==> src/rtl/cache_pkg.sv <==
// rtl/cache_pkg.sv - shared types and default widths for cache line storage
// Purpose: line refill state encoding plus way-level default geometry.
// Contents: line_state_e {IDLE, FILL, DONE}; DEFAULT_DATA_W, DEFAULT_TAG_W, DEFAULT_WORDS.
package cache_pkg;

  typedef enum logic [1:0] {
    IDLE = 2'd0,
    FILL = 2'd1,
    DONE = 2'd2
  } line_state_e;

  localparam int DEFAULT_DATA_W = 32;
  localparam int DEFAULT_TAG_W  = 24;
  localparam int DEFAULT_WORDS  = 4;

endpackage

==> src/rtl/cache_word_reg.sv <==
// rtl/cache_word_reg.sv - one storage word with per-byte write enables
// Purpose: DATA_W-bit register, each byte lane written when its enable is set.
// Ports:
//   clk_i    in   clock, rising edge
//   reset_i  in   asynchronous active-high reset, clears word to 0
//   be_i     in   DATA_W/8 byte write enables
//   wdata_i  in   DATA_W write data
//   q_o      out  DATA_W stored word
module cache_word_reg #(
  parameter int DATA_W = 32
) (
  input  logic                  clk_i,
  input  logic                  reset_i,
  input  logic [DATA_W/8-1:0]   be_i,
  input  logic [DATA_W-1:0]     wdata_i,
  output logic [DATA_W-1:0]     q_o
);

  logic [DATA_W-1:0] word_q;

  always_ff @(posedge clk_i or posedge reset_i) begin
    if (reset_i) begin
      word_q <= '0;
    end else begin
      for (int b = 0; b < DATA_W / 8; b++) begin
        if (be_i[b]) begin
          word_q[b*8 +: 8] <= wdata_i[b*8 +: 8];
        end
      end
    end
  end

  assign q_o = word_q;

endmodule

==> src/rtl/cache_line_store.sv <==
// rtl/cache_line_store.sv - one cache line: word storage, tag, valid, dirty, burst refill
// Purpose: WORDS x DATA_W line with byte-enable CPU writes and an in-order refill engine.
// Ports:
//   clk, reset                    clock and asynchronous active-high reset
//   sel                           set-decoder select; gates every command
//   cpu_wr/cpu_be/cpu_idx/cpu_wdata  CPU byte-enable write
//   cpu_rdata                     registered read of word[cpu_idx], 1-cycle latency
//   fill_start/fill_tag           begin refill and latch tag
//   fill_valid/fill_data/fill_ready  refill word handshake
//   fill_done                     one-cycle pulse when refill completes
//   invalidate                    clear valid/dirty and abort refill
//   tag_out/valid_out/dirty_out/busy  line status
module cache_line_store
  import cache_pkg::*;
#(
  parameter int DATA_W = DEFAULT_DATA_W,
  parameter int WORDS  = DEFAULT_WORDS,
  parameter int TAG_W  = DEFAULT_TAG_W
) (
  input  logic                        clk,
  input  logic                        reset,
  input  logic                        sel,
  input  logic                        cpu_wr,
  input  logic [DATA_W/8-1:0]         cpu_be,
  input  logic [$clog2(WORDS)-1:0]    cpu_idx,
  input  logic [DATA_W-1:0]           cpu_wdata,
  output logic [DATA_W-1:0]           cpu_rdata,
  input  logic                        fill_start,
  input  logic [TAG_W-1:0]            fill_tag,
  input  logic                        fill_valid,
  input  logic [DATA_W-1:0]           fill_data,
  output logic                        fill_ready,
  output logic                        fill_done,
  input  logic                        invalidate,
  output logic [TAG_W-1:0]            tag_out,
  output logic                        valid_out,
  output logic                        dirty_out,
  output logic                        busy
);

  localparam int IDX_W = $clog2(WORDS);
  localparam int BE_W  = DATA_W / 8;

  line_state_e          state_q;
  logic [IDX_W-1:0]     cnt_q;
  logic [TAG_W-1:0]     tag_q;
  logic                 valid_q;
  logic                 dirty_q;
  logic                 done_q;
  logic [DATA_W-1:0]    rdata_q;

  logic [DATA_W-1:0]    word_val [WORDS];

  logic                 inv_cmd;
  logic                 start_cmd;
  logic                 fill_acc;
  logic                 cpu_we;

  // Command arbitration: invalidate beats fill_start beats cpu_wr.
  always_comb begin
    inv_cmd   = sel & invalidate;
    start_cmd = sel & fill_start & (state_q == IDLE) & ~inv_cmd;
    fill_acc  = sel & fill_valid & (state_q == FILL) & ~inv_cmd;
    cpu_we    = sel & cpu_wr & (state_q == IDLE) & valid_q & ~fill_start & ~inv_cmd;
  end

  // Per-word write-enable mux: a refill word owns the whole word, a CPU write only its enabled bytes.
  for (genvar w = 0; w < WORDS; w++) begin : g_word
    logic [BE_W-1:0]   be_w;
    logic [DATA_W-1:0] wdata_w;

    always_comb begin
      be_w    = '0;
      wdata_w = cpu_wdata;
      if (fill_acc && (cnt_q == IDX_W'(w))) begin
        be_w    = '1;
        wdata_w = fill_data;
      end else if (cpu_we && (cpu_idx == IDX_W'(w))) begin
        be_w    = cpu_be;
      end
    end

    cache_word_reg #(
      .DATA_W (DATA_W)
    ) u_word (
      .clk_i   (clk),
      .reset_i (reset),
      .be_i    (be_w),
      .wdata_i (wdata_w),
      .q_o     (word_val[w])
    );
  end

  always_ff @(posedge clk or posedge reset) begin
    if (reset) begin
      state_q <= IDLE;
      cnt_q   <= '0;
      tag_q   <= '0;
      valid_q <= 1'b0;
      dirty_q <= 1'b0;
      done_q  <= 1'b0;
      rdata_q <= '0;
    end else begin
      done_q <= 1'b0;
      // Reads sample storage before this edge's writes land, so read+write returns old data.
      if (sel) begin
        rdata_q <= word_val[cpu_idx];
      end
      if (inv_cmd) begin
        // Words already written and the tag are left as they are.
        valid_q <= 1'b0;
        dirty_q <= 1'b0;
        cnt_q   <= '0;
        state_q <= IDLE;
      end else begin
        case (state_q)
          IDLE: begin
            if (start_cmd) begin
              tag_q   <= fill_tag;
              valid_q <= 1'b0;
              dirty_q <= 1'b0;
              cnt_q   <= '0;
              state_q <= FILL;
            end else if (cpu_we) begin
              dirty_q <= 1'b1;
            end
          end
          FILL: begin
            if (fill_acc) begin
              cnt_q <= cnt_q + 1'b1;
              if (cnt_q == IDX_W'(WORDS - 1)) begin
                state_q <= DONE;
              end
            end
          end
          DONE: begin
            valid_q <= 1'b1;
            dirty_q <= 1'b0;
            done_q  <= 1'b1;
            state_q <= IDLE;
          end
          default: begin
            state_q <= IDLE;
          end
        endcase
      end
    end
  end

  assign cpu_rdata  = rdata_q;
  assign fill_ready = (state_q == FILL);
  assign fill_done  = done_q;
  assign tag_out    = tag_q;
  assign valid_out  = valid_q;
  assign dirty_out  = dirty_q;
  assign busy       = (state_q != IDLE);

endmodule
==> config.mk <==
export PLATFORM = ihp-sg13g2
export DESIGN_NAME = cache_line_store
export DESIGN_NICKNAME = d
export VERILOG_FILES = /design/src/rtl/cache_pkg.sv /design/src/rtl/cache_word_reg.sv /design/src/rtl/cache_line_store.sv
export SDC_FILE = /design/constraint.sdc
export NUM_CORES = 1
export LEC_CHECK = 0
export ABC_AREA = 1
export BUFFER_PORTS_ARGS = -buffer_cell sg13g2_buf_4
export CORE_ASPECT_RATIO = 1.5
export CORE_MARGIN = 20
export CORE_UTILIZATION = 40
export CTS_CLUSTER_SIZE = 5
export DETAILED_ROUTE_END_ITERATION = 6
export PLACE_DENSITY_LB_ADDON = 0.25
export SETUP_SLACK_MARGIN = 0.2
export SLEW_MARGIN = 20
export SYNTH_ARGS = -nofsm -noshare
export SYNTH_HDL_FRONTEND = slang
export SYNTH_SLANG_ARGS = --single-unit
==> constraint.sdc <==
create_clock -name clk -period 5.5 [get_ports clk]
set_input_delay 1.1 -clock clk [delete_from_list [all_inputs] [get_ports clk]]
set_output_delay 1.1 -clock clk [all_outputs]
set_load 0.01 [all_outputs]
==> results of run 1 <==
[per-stage QoR]
step | hold slack (ns) | power [µW] | setup WS [ns] | instances | utilization, %
2_1_floorplan | 0.276 | 3380 | 0.952 | 1348 | -
3_3_place_gp | 0.286 | 3830 | 2.58 | 1572 | 46.2
3_5_place_dp | 0.289 | 3850 | 2.59 | 1572 | 46.2
4_1_cts | 0.298 | 5140 | 2.99 | 1622 | 49.4
5_1_grt | 0.309 | 5340 | 2.81 | 1622 | 49.4
6_report | 0.297 | 5120 | 2.97 | 1622 | 49.4
[power groups by stage]
| stage | logic (µW) | registers [µW] | clock network (µW) |
|---|---|---|---|
| 2_1_floorplan | 580 | 2800 | 0 |
| 5_1_grt | 1160 | 2830 | 1360 |
| 3_5_place_dp | 1040 | 2800 | 0 |
| 6_report | 1040 | 2790 | 1290 |
| 4_1_cts | 1050 | 2790 | 1300 |
| 3_3_place_gp | 1030 | 2800 | 0 |
[layout make-up]
| class | instances | area (µm²) | area share, % |
|---|---|---|---|
| inverter | 12 | 67.1 | 0.286 |
| clock buffer | 49 | 1500 | 6.41 |
| clock inverter | 1 | 5.44 | 0.0232 |
| sequential | 191 | 9360 | 39.9 |
| multi-input combinational | 1027 | 8890 | 37.9 |
| timing repair buffer | 342 | 3650 | 15.5 |
[kinds of logic after synthesis]
family                 count (synthesis)
buffers and inverters                130
DFF                                  191
muxes                                 24
AOI/OAI and AO/OA                    101
and+or+nand+nor                      902
[cells in the mapped netlist (4+ instances only)]
library cell and count:
nand3_1 150, buf_4 13, inv_1 11, buf_8 5, a22oi_1 64, nor2b_1 4
dfrbpq_1 191, nand2b_1 36, buf_1 50, nand2_1 554, a21oi_1 35, nand2_2 17
buf_2 50, nor2_1 10, mux2_1 24, nand4_1 128
[registers in the layout (all words and copies together) (netlist names)]
name / flops
fill_done: 1
cpu_rdata: 32
g_word.u_word.q_o: 128
valid_out: 1
dirty_out: 1
tag_out: 24
cnt_q: 2
state_q: 2
[tightest hold or removal path: cells and delay by family (launching register included)]
family | cells | cell delay (ns)
flops | 1 | 0.18
simple gates | 2 | 0.08
[path summary, 6_finish.rpt]
kind                                          startpoint                  endpoint
worst max-delay path                                 sel   g_word[3].u_word.q_o[3]
worst min register to register  g_word[3].u_word.q_o[24]  g_word[3].u_word.q_o[24]
worst min-delay path            g_word[3].u_word.q_o[24]  g_word[3].u_word.q_o[24]
min in group asynchronous                          reset  g_word[2].u_word.q_o[21]
worst max register to register                  cnt_q[1]   g_word[3].u_word.q_o[3]
max in group asynchronous                          reset   g_word[2].u_word.q_o[1]
[metal layers]
layer   vias up  wire length, µm  global-route usage, %
Metal5        -               12                      0
Metal4        2             2730                  0.579
Metal3      362            20100                   13.6
Metal2     4848            24200                   23.3
Metal1     5288                -                      -
==> impl_metrics.json, run 1 <==
{
  "cts_tree": "built",
  "wl_per_cell_um": 29.0,
  "mostFrequentLayoutCell": "nand2_1",
  "setup-violations-final": 0,
  "n_fill_cell": 2863,
  "switching_power_uw": 1160,
  "grt_max_degree": 17,
  "seq_area_frac_synth_pct": 48.1,
  "htreeDepth": 5,
  "tapCellCount": 0,
  "synthMuxAreaShare_pct": 2.24,
  "cp_slowest_cell": "nand3_1",
  "slowest_delay_ns": 0.43,
  "synth_cells": 1348,
  "fin_crit_ns": 2.53,
  "cp_common_cell": "buf_1",
  "fmax_mhz": 395,
  "fin_area_mm2": 0.0235,
  "pwr-share-comb_pct": 20.3,
  "place.gp.congestion": 0.562,
  "rows": 70,
  "cp_cell_sequence": "buf_4 > nand2_1 > inv_2 > nand3_1 > buf_1 > buf_1 > buf_1 > buf_1 > nand2_2 > nand2_1 > nand2_1",
  "drc_errors": 0,
  "io_pins": 162,
  "synth_nets": 1449,
  "io_buffers": 161,
  "endpoint_kind": "flop",
  "drtIter0Drc": 761,
  "synth-xor-area-share_pct": 0,
  "synthDistinctLibCells": 20,
  "hp-class": "reg2reg",
  "p_int_uw": 3960,
  "antenna_left": 0,
  "critPathBufInv": 6,
  "postCtsSetupBuffers": 0,
  "syn-cell-area_mm2": 0.0194,
  "cts.sinks": 191,
  "hold_viol_final": 0,
  "skew_ns": 0.00950,
  "min_path_cells": 2,
  "layout_common_cells": "554 x nand2_1, 191 x dfrbpq_1, 181 x buf_1",
  "fin_setup_tns_ns": 0,
  "synth_ff_type": "dfrbpq_1",
  "synth_top_area_share_pct": 48.1,
  "yosysTopAreaCell": "dfrbpq_1",
  "outcome": "finished, violations left",
  "clock_latency_ns": 0.38,
  "finalCritPeriodShare_pct": 46.0,
  "startpoint_type": "input port",
  "slew_headroom_pct": 80.8,
  "die_h_um": 310,
  "crit_family": "buffers and inverters",
  "netSwitchingFraction_pct": 22.6,
  "grt.overflow.total": 0,
  "grt_pass1_wl_um": 72300,
  "grt_antenna_before_repair": 0,
  "die_x_um": 220,
  "yosysWarnings": 1,
  "clk_pin_slew_worst_paths_ns": 0.03,
  "syn_area_per_cell_um2": 14.4,
  "initial_core_util_pct": 40.9,
  "cp_max_fo": 8,
  "cts-root-buf": "buf_8",
  "worst-path-stages": 11,
  "cap_violations": 0,
  "r2r_cells": 10,
  "dieArea_mm2": 0.0682,
  "cts_made_buffers": 49,
  "seqPwrFrac_pct": 54.5,
  "synth_area_leaders": "dfrbpq_1 48%, nand2_1 21%, nand4_1 7.2%",
  "drv_fanout": 1,
  "final_max_slew_viol_count": 0,
  "routed_via_density": 6.47,
  "ir_drop_mv": 5.52,
  "p_leak_uw": 1.63,
  "violations": "max-fanout violations",
  "grt_setup_unrepaired": "false",
  "reg2reg_slack_ns": 3.46,
  "vias": 10500,
  "drive_above_1_share_pct": 14.2,
  "synth_simple_gate_area_share_pct": 38.2,
  "clk_path_buf_depth": 3,
  "dr.pass1.iters": 5,
  "fin_nets": 1724,
  "grt_usage_pct": 9.12,
  "hpwl_um": 38100,
  "hold_buffers": 0,
  "crit_type": "in2reg",
  "core_mm2": 0.0475,
  "tightest_slew_ns": 0.481,
  "crit_required_ns": 5.75,
  "power_density_mw_per_mm2": 218,
  "grt_pass1_vias": 10400,
  "clockPowerShare_pct": 25.2,
  "antenna_cells": 0,
  "synth_comb_area_leader": "simple AND/OR/NAND/NOR gates",
  "crit_arrival_ns": 2.79,
  "dpl_cell_area_mm2": 0.0220,
  "routed_wl_um": 47100,
  "area_delta_synth_final_pct": 20.8,
  "synth-seq-cells": 191,
  "cts_resized": 0,
  "synth_compound_area_share_pct": 5.30
}
No activity file was read; power rests on OpenSTA's default activity.
==> inputs of run 2 (changes only) <==
==> constraint.sdc (replaced) <==
create_clock -name clk -period 2.6 [get_ports clk]
set_input_delay 0.52 -clock clk [delete_from_list [all_inputs] [get_ports clk]]
set_output_delay 0.52 -clock clk [all_outputs]
set_load 0.01 [all_outputs]
==> run 2 against run 1 <==
  * The run still ends with max-fanout violations unresolved
  * Routed wire length is 2.6% higher
  * Sequential share of layout area is 0.20 points lower
  * Global-route usage is 0.19 points higher
  * Worst setup slack worse by 2.0 ns
  * Total power is 110% higher
==> impl_metrics.json, run 2 (synthesis results as in run 1) <==
{
  "postCtsSetupBuffers": 0,
  "slowest_delay_ns": 0.36,
  "cp_cell_sequence": "nand2_1 > nor2_1 > nand3_1 > buf_1 > buf_1 > nand2_1 > nand2_1 > nand2_1 > nand2_1",
  "hold_buffers": 0,
  "fin_setup_tns_ns": 0,
  "hold_viol_final": 0,
  "clk_path_buf_depth": 3,
  "antenna_cells": 0,
  "tightest_slew_ns": 0.409,
  "critPathBufInv": 2,
  "drc_errors": 0,
  "clk_pin_slew_worst_paths_ns": 0.03,
  "grt_usage_pct": 9.31,
  "grt_pass1_wl_um": 73200,
  "hpwl_um": 38800,
  "die_x_um": 220,
  "endpoint_kind": "flop",
  "crit_required_ns": 2.86,
  "wl_metal4_um": 3160,
  "grt_pass1_vias": 10400,
  "mostFrequentLayoutCell": "nand2_1",
  "antenna_left": 0,
  "drt-metal2-wl_um": 24900,
  "grt_max_degree": 17,
  "largest_reg_flops": 128,
  "cts_resized": 0,
  "initial_core_util_pct": 40.9,
  "grt.busiest_layer": "Metal2",
  "ir_drop_mv": 8.04,
  "fin_hold_ws_ns": 0.298,
  "fin_nets": 1736,
  "crit_arrival_ns": 1.90,
  "cp_common_cell": "nand2_1",
  "routed_wl_um": 48300,
  "core_mm2": 0.0475,
  "final_util_pct": 49.7,
  "wl_per_cell_um": 29.5,
  "drive_above_1_share_pct": 15.1,
  "finalCritPeriodShare_pct": 63.2,
  "multi_input_area_mm2": 0.00889,
  "p_leak_uw": 1.64,
  "fin_crit_ns": 1.64,
  "skew_ns": 0.00562,
  "grt_antenna_before_repair": 0,
  "io_pins": 162,
  "drv_fanout": 1,
  "ff_latch_area_mm2": 0.00936,
  "final_max_slew_viol_count": 0,
  "drtIter0Drc": 729,
  "tapCellCount": 0,
  "clock_latency_ns": 0.38,
  "startpoint_type": "flop",
  "setup-violations-final": 0,
  "io_buffers": 161,
  "htreeDepth": 5,
  "crit_type": "reg2reg",
  "use_metal3_pct": 13.5,
  "die_h_um": 310,
  "grt.overflow.total": 0,
  "routed_via_density": 6.57,
  "power_density_mw_per_mm2": 459,
  "grt_setup_unrepaired": "false",
  "hp-class": "reg2reg",
  "cap_violations": 0,
  "outcome": "finished, violations left",
  "cts_tree": "built",
  "cts-root-buf": "buf_8",
  "crit_family": "simple AND/OR/NAND/NOR gates",
  "area_delta_synth_final_pct": 21.4,
  "cp_slowest_cell": "nand3_1",
  "metal2_usage_pct": 24.3,
  "n_fill_cell": 2803,
  "layout_common_cells": "554 x nand2_1, 191 x dfrbpq_1, 177 x buf_1",
  "violations": "max-fanout violations",
  "slew_headroom_pct": 83.7,
  "use_metal4_pct": 0.566,
  "dr_wl_metal3_um": 20100,
  "cts.sinks": 191,
  "dr.pass1.iters": 5,
  "fmax_mhz": 609,
  "cts_made_buffers": 49,
  "dieArea_mm2": 0.0682,
  "place.gp.congestion": 0.525,
  "cp_max_fo": 8,
  "rows": 70,
  "vias": 10700
}
run 2: report_power, final:
part,switching (µW),internal (µW)
Sequential,386,5500
Combinational,1170,1050
Clock,901,1830
Total,2460,8380
run 2: area by class of cell:
class,instances,area share [%]
Sequential cell,191,39.7
Multi-Input combinational cell,1027,37.7
Timing Repair Buffer,354,16.0
Clock buffer,49,6.37
Inverter,12,0.292
Clock inverter,1,0.0231
run 2: final timing paths:
check,start,endpoint,slack [ns],cells past startpoint
min in group asynchronous,reset,g_word[3].u_word.q_o[25],0.62,3
hold / removal,g_word[2].u_word.q_o[3],g_word[2].u_word.q_o[3],0.30,2
setup reg to reg,state_q[0],g_word[3].u_word.q_o[13],0.96,9
hold reg to reg,g_word[2].u_word.q_o[3],g_word[2].u_word.q_o[3],0.30,2
max in group asynchronous,reset,cpu_rdata[3],1.44,5
setup / recovery,state_q[0],g_word[3].u_word.q_o[13],0.96,9
run 2: routing by layer:
metal,vias up,share of wire [%]
Metal1,5325,-
Metal2,5012,52
Metal3,391,42
Metal4,2,6.6
Metal5,-,0.023
run 2: worst register-to-register path, stage by stage, from the launching register on:
cell and delay (ns):
dfrbpq_1 0.22, nand2_1 0.09, nor2_1 0.21, nand3_1 0.36, buf_1 0.21, buf_1 0.18
nand2_1 0.06, nand2_1 0.09, nand2_1 0.06, nand2_1 0.05
run 2: per-stage QoR:
step           setup WS [ns]  cell area (µm²)  power [µW]  std cells
3_3_place_gp           0.649            22100        8100       1584
3_5_place_dp           0.581            22100        8150       1584
6_report               0.958            23600       10800       1634
5_1_grt                0.736            23600       11300       1634
2_1_floorplan          0.226            19400        7120       1348
4_1_cts                0.950            23600       10900       1634
==> inputs of run 3 (changes only) <==
==> constraint.sdc (replaced) <==
create_clock -name clk -period 1.5 [get_ports clk]
set_input_delay 0.3 -clock clk [delete_from_list [all_inputs] [get_ports clk]]
set_output_delay 0.3 -clock clk [all_outputs]
set_load 0.01 [all_outputs]
==> run 3 against run 2 <==
  * The run still ends with max-fanout violations unresolved
  * Register-to-register slack got worse by 0.71 ns
  * Design area increased by 4.8%
  * Fmax increased by 31%
  * Total power increased by 76%
  * Hold slack got worse by 0.18 ns
  * Critical endpoint unchanged
  * Largest cell class unchanged
==> impl_metrics.json, run 3 (synthesis results as in run 1) <==
{
  "use_metal3_pct": 13.9,
  "routed_via_density": 6.38,
  "crit_family": "simple AND/OR/NAND/NOR gates",
  "clk_path_buf_depth": 3,
  "crit_required_ns": 1.76,
  "fin_cells": 1688,
  "initial_core_util_pct": 40.9,
  "wl_per_cell_um": 29.0,
  "worst-path-stages": 9,
  "r2r_cells": 9,
  "drv_fanout": 1,
  "ir_drop_mv": 14.8,
  "crit_type": "reg2reg",
  "finalCritPeriodShare_pct": 83.8,
  "n_fill_cell": 2718,
  "die_h_um": 310,
  "netSwitchingFraction_pct": 22.9,
  "p_total_uw": 19100,
  "fin_setup_tns_ns": 0,
  "skew_ns": 0.00383,
  "drtIter0Drc": 591,
  "hp-class": "in2reg",
  "p_int_uw": 14700,
  "power_density_mw_per_mm2": 773,
  "final_max_slew_viol_count": 0,
  "cp_max_fo": 8,
  "slew_headroom_pct": 90.1,
  "fin_area_mm2": 0.0247,
  "grt_antenna_before_repair": 0,
  "grt.overflow.total": 0,
  "tapCellCount": 0,
  "clock_latency_ns": 0.38,
  "io_pins": 162,
  "largest_reg_flops": 128,
  "pwr-share-comb_pct": 21.7,
  "outcome": "finished, violations left",
  "slowest_delay_ns": 0.20,
  "grt_setup_unrepaired": "true",
  "cts.sinks": 191,
  "violations": "max-fanout violations",
  "multi_input_area_mm2": 0.00906,
  "cap_violations": 0,
  "min_path_cells": 2,
  "p_leak_uw": 1.59,
  "cts-root-buf": "buf_8",
  "fmax_mhz": 796,
  "tightest_slew_ns": 0.249,
  "area_delta_synth_final_pct": 27.2,
  "routed_wl_um": 49000,
  "grt.busiest_layer": "Metal2",
  "cp_cell_sequence": "nor2_2 > nand3_1 > nor2_2 > buf_8 > buf_16 > nand3_1 > nand2_2 > nand2_2 > nand2_1",
  "io_buffers": 161,
  "vias": 10800,
  "cts_made_buffers": 49,
  "cp_slowest_cell": "dfrbpq_2",
  "drive_above_1_share_pct": 22.9,
  "core_mm2": 0.0475,
  "critPathBufInv": 2,
  "hold_viol_final": 0,
  "dr.pass1.iters": 5,
  "rows": 70,
  "use_metal4_pct": 0.668,
  "clk_pin_slew_worst_paths_ns": 0.03,
  "switching_power_uw": 4380,
  "crit_arrival_ns": 1.52,
  "endpoint_kind": "flop",
  "dieArea_mm2": 0.0682,
  "antenna_left": 0,
  "dpl_cell_area_mm2": 0.0228,
  "die_x_um": 220,
  "place.gp.congestion": 0.545,
  "fin_nets": 1790,
  "layout_common_cells": "510 x nand2_1, 191 x buf_4, 189 x dfrbpq_1",
  "grt_max_degree": 17,
  "htreeDepth": 5,
  "grt_usage_pct": 9.43,
  "cts_tree": "built",
  "metal2_usage_pct": 24.2,
  "setup-violations-final": 0,
  "grt_pass1_wl_um": 74000,
  "seqPwrFrac_pct": 53.5,
  "startpoint_type": "flop",
  "clockPowerShare_pct": 24.8,
  "mostFrequentLayoutCell": "nand2_1",
  "post-place-cells": 1625,
  "ff_latch_area_mm2": 0.00936,
  "grt_pass1_vias": 10600,
  "fin_crit_ns": 1.26,
  "drc_errors": 0,
  "hpwl_um": 39000,
  "antenna_cells": 0
}
[run 3: cell types whose count changed in the layout (fill, tap and decap cells not counted), moves of 2 or more]
cell	change
buf_8	+13
nand2_1	-44
buf_2	+48
buf_4	+30
nand2_2	+44
dfrbpq_2	+2
dfrbpq_1	-2
buf_1	-38
[run 3: area by class of cell]
cell class	count	share of cell area (%)
flip-flops and latches	191	37.9
multi-input cells	1027	36.6
repair buffers	408	19.1
clock buffers	49	6.08
inverters	12	0.323
clock inverters	1	0.0220
[run 3: power by group through the flow]
stage / clock network (µW) / registers [µW] / logic, µW
after floorplan: 0 / 10200 / 2130
after global placement: 0 / 10300 / 4000
after detailed placement: 0 / 10300 / 4070
after CTS: 4780 / 10200 / 4100
after global routing: 5000 / 10400 / 4570
final: 4740 / 10200 / 4140
[run 3: routing by layer]
layer / part of all wire, % / wire (µm)
Metal2: 52 / 25500
Metal3: 42 / 20500
Metal4: 6.1 / 2990
Metal5: 0.010 / 5
[run 3: worst reg2reg max path, stage delays in order (launching register included)]
cell and delay (ns):
dfrbpq_2 0.20, nor2_2 0.08, nand3_1 0.14, nor2_2 0.09, buf_8 0.10, buf_16 0.08, nand3_1 0.16, nand2_2 0.19
nand2_2 0.08, nand2_1 0.03
[run 3: stage by stage]
step | hold WS [ns] | utilization [%] | setup WS [ns]
after floorplan | 0.276 | - | 0.329
final | 0.119 | 52.0 | 0.243
after global placement | 0.286 | 48.0 | 0.0630
after CTS | 0.0903 | 51.3 | 0.196
after global routing | 0.0798 | 52.0 | 0.129
after detailed placement | 0.289 | 48.0 | -0.0906
[run 3: what timing repair did]
item / in CTS / in global routing
hold buffers: 0 / 0
cloned: 0 / 0
pin swaps: 1 / 13
setup buffers: 1 / 12
endpoints found under the setup margin: 113 / 136
hold endpoints to repair: 0 / 0
resized for setup: 1 / 75
[run 3: worst paths after layout]
kind	from	slack (ns)	to
worst min-delay path	fill_tag[22]	0.12	tag_out[22]
min in group asynchronous	reset	0.23	g_word[1].u_word.q_o[7]
worst max-delay path	state_q[0]	0.24	g_word[3].u_word.q_o[13]
worst min register to register	state_q[0]	0.29	fill_done
worst max register to register	state_q[0]	0.24	g_word[3].u_word.q_o[13]
max in group asynchronous	reset	0.82	cpu_rdata[12]
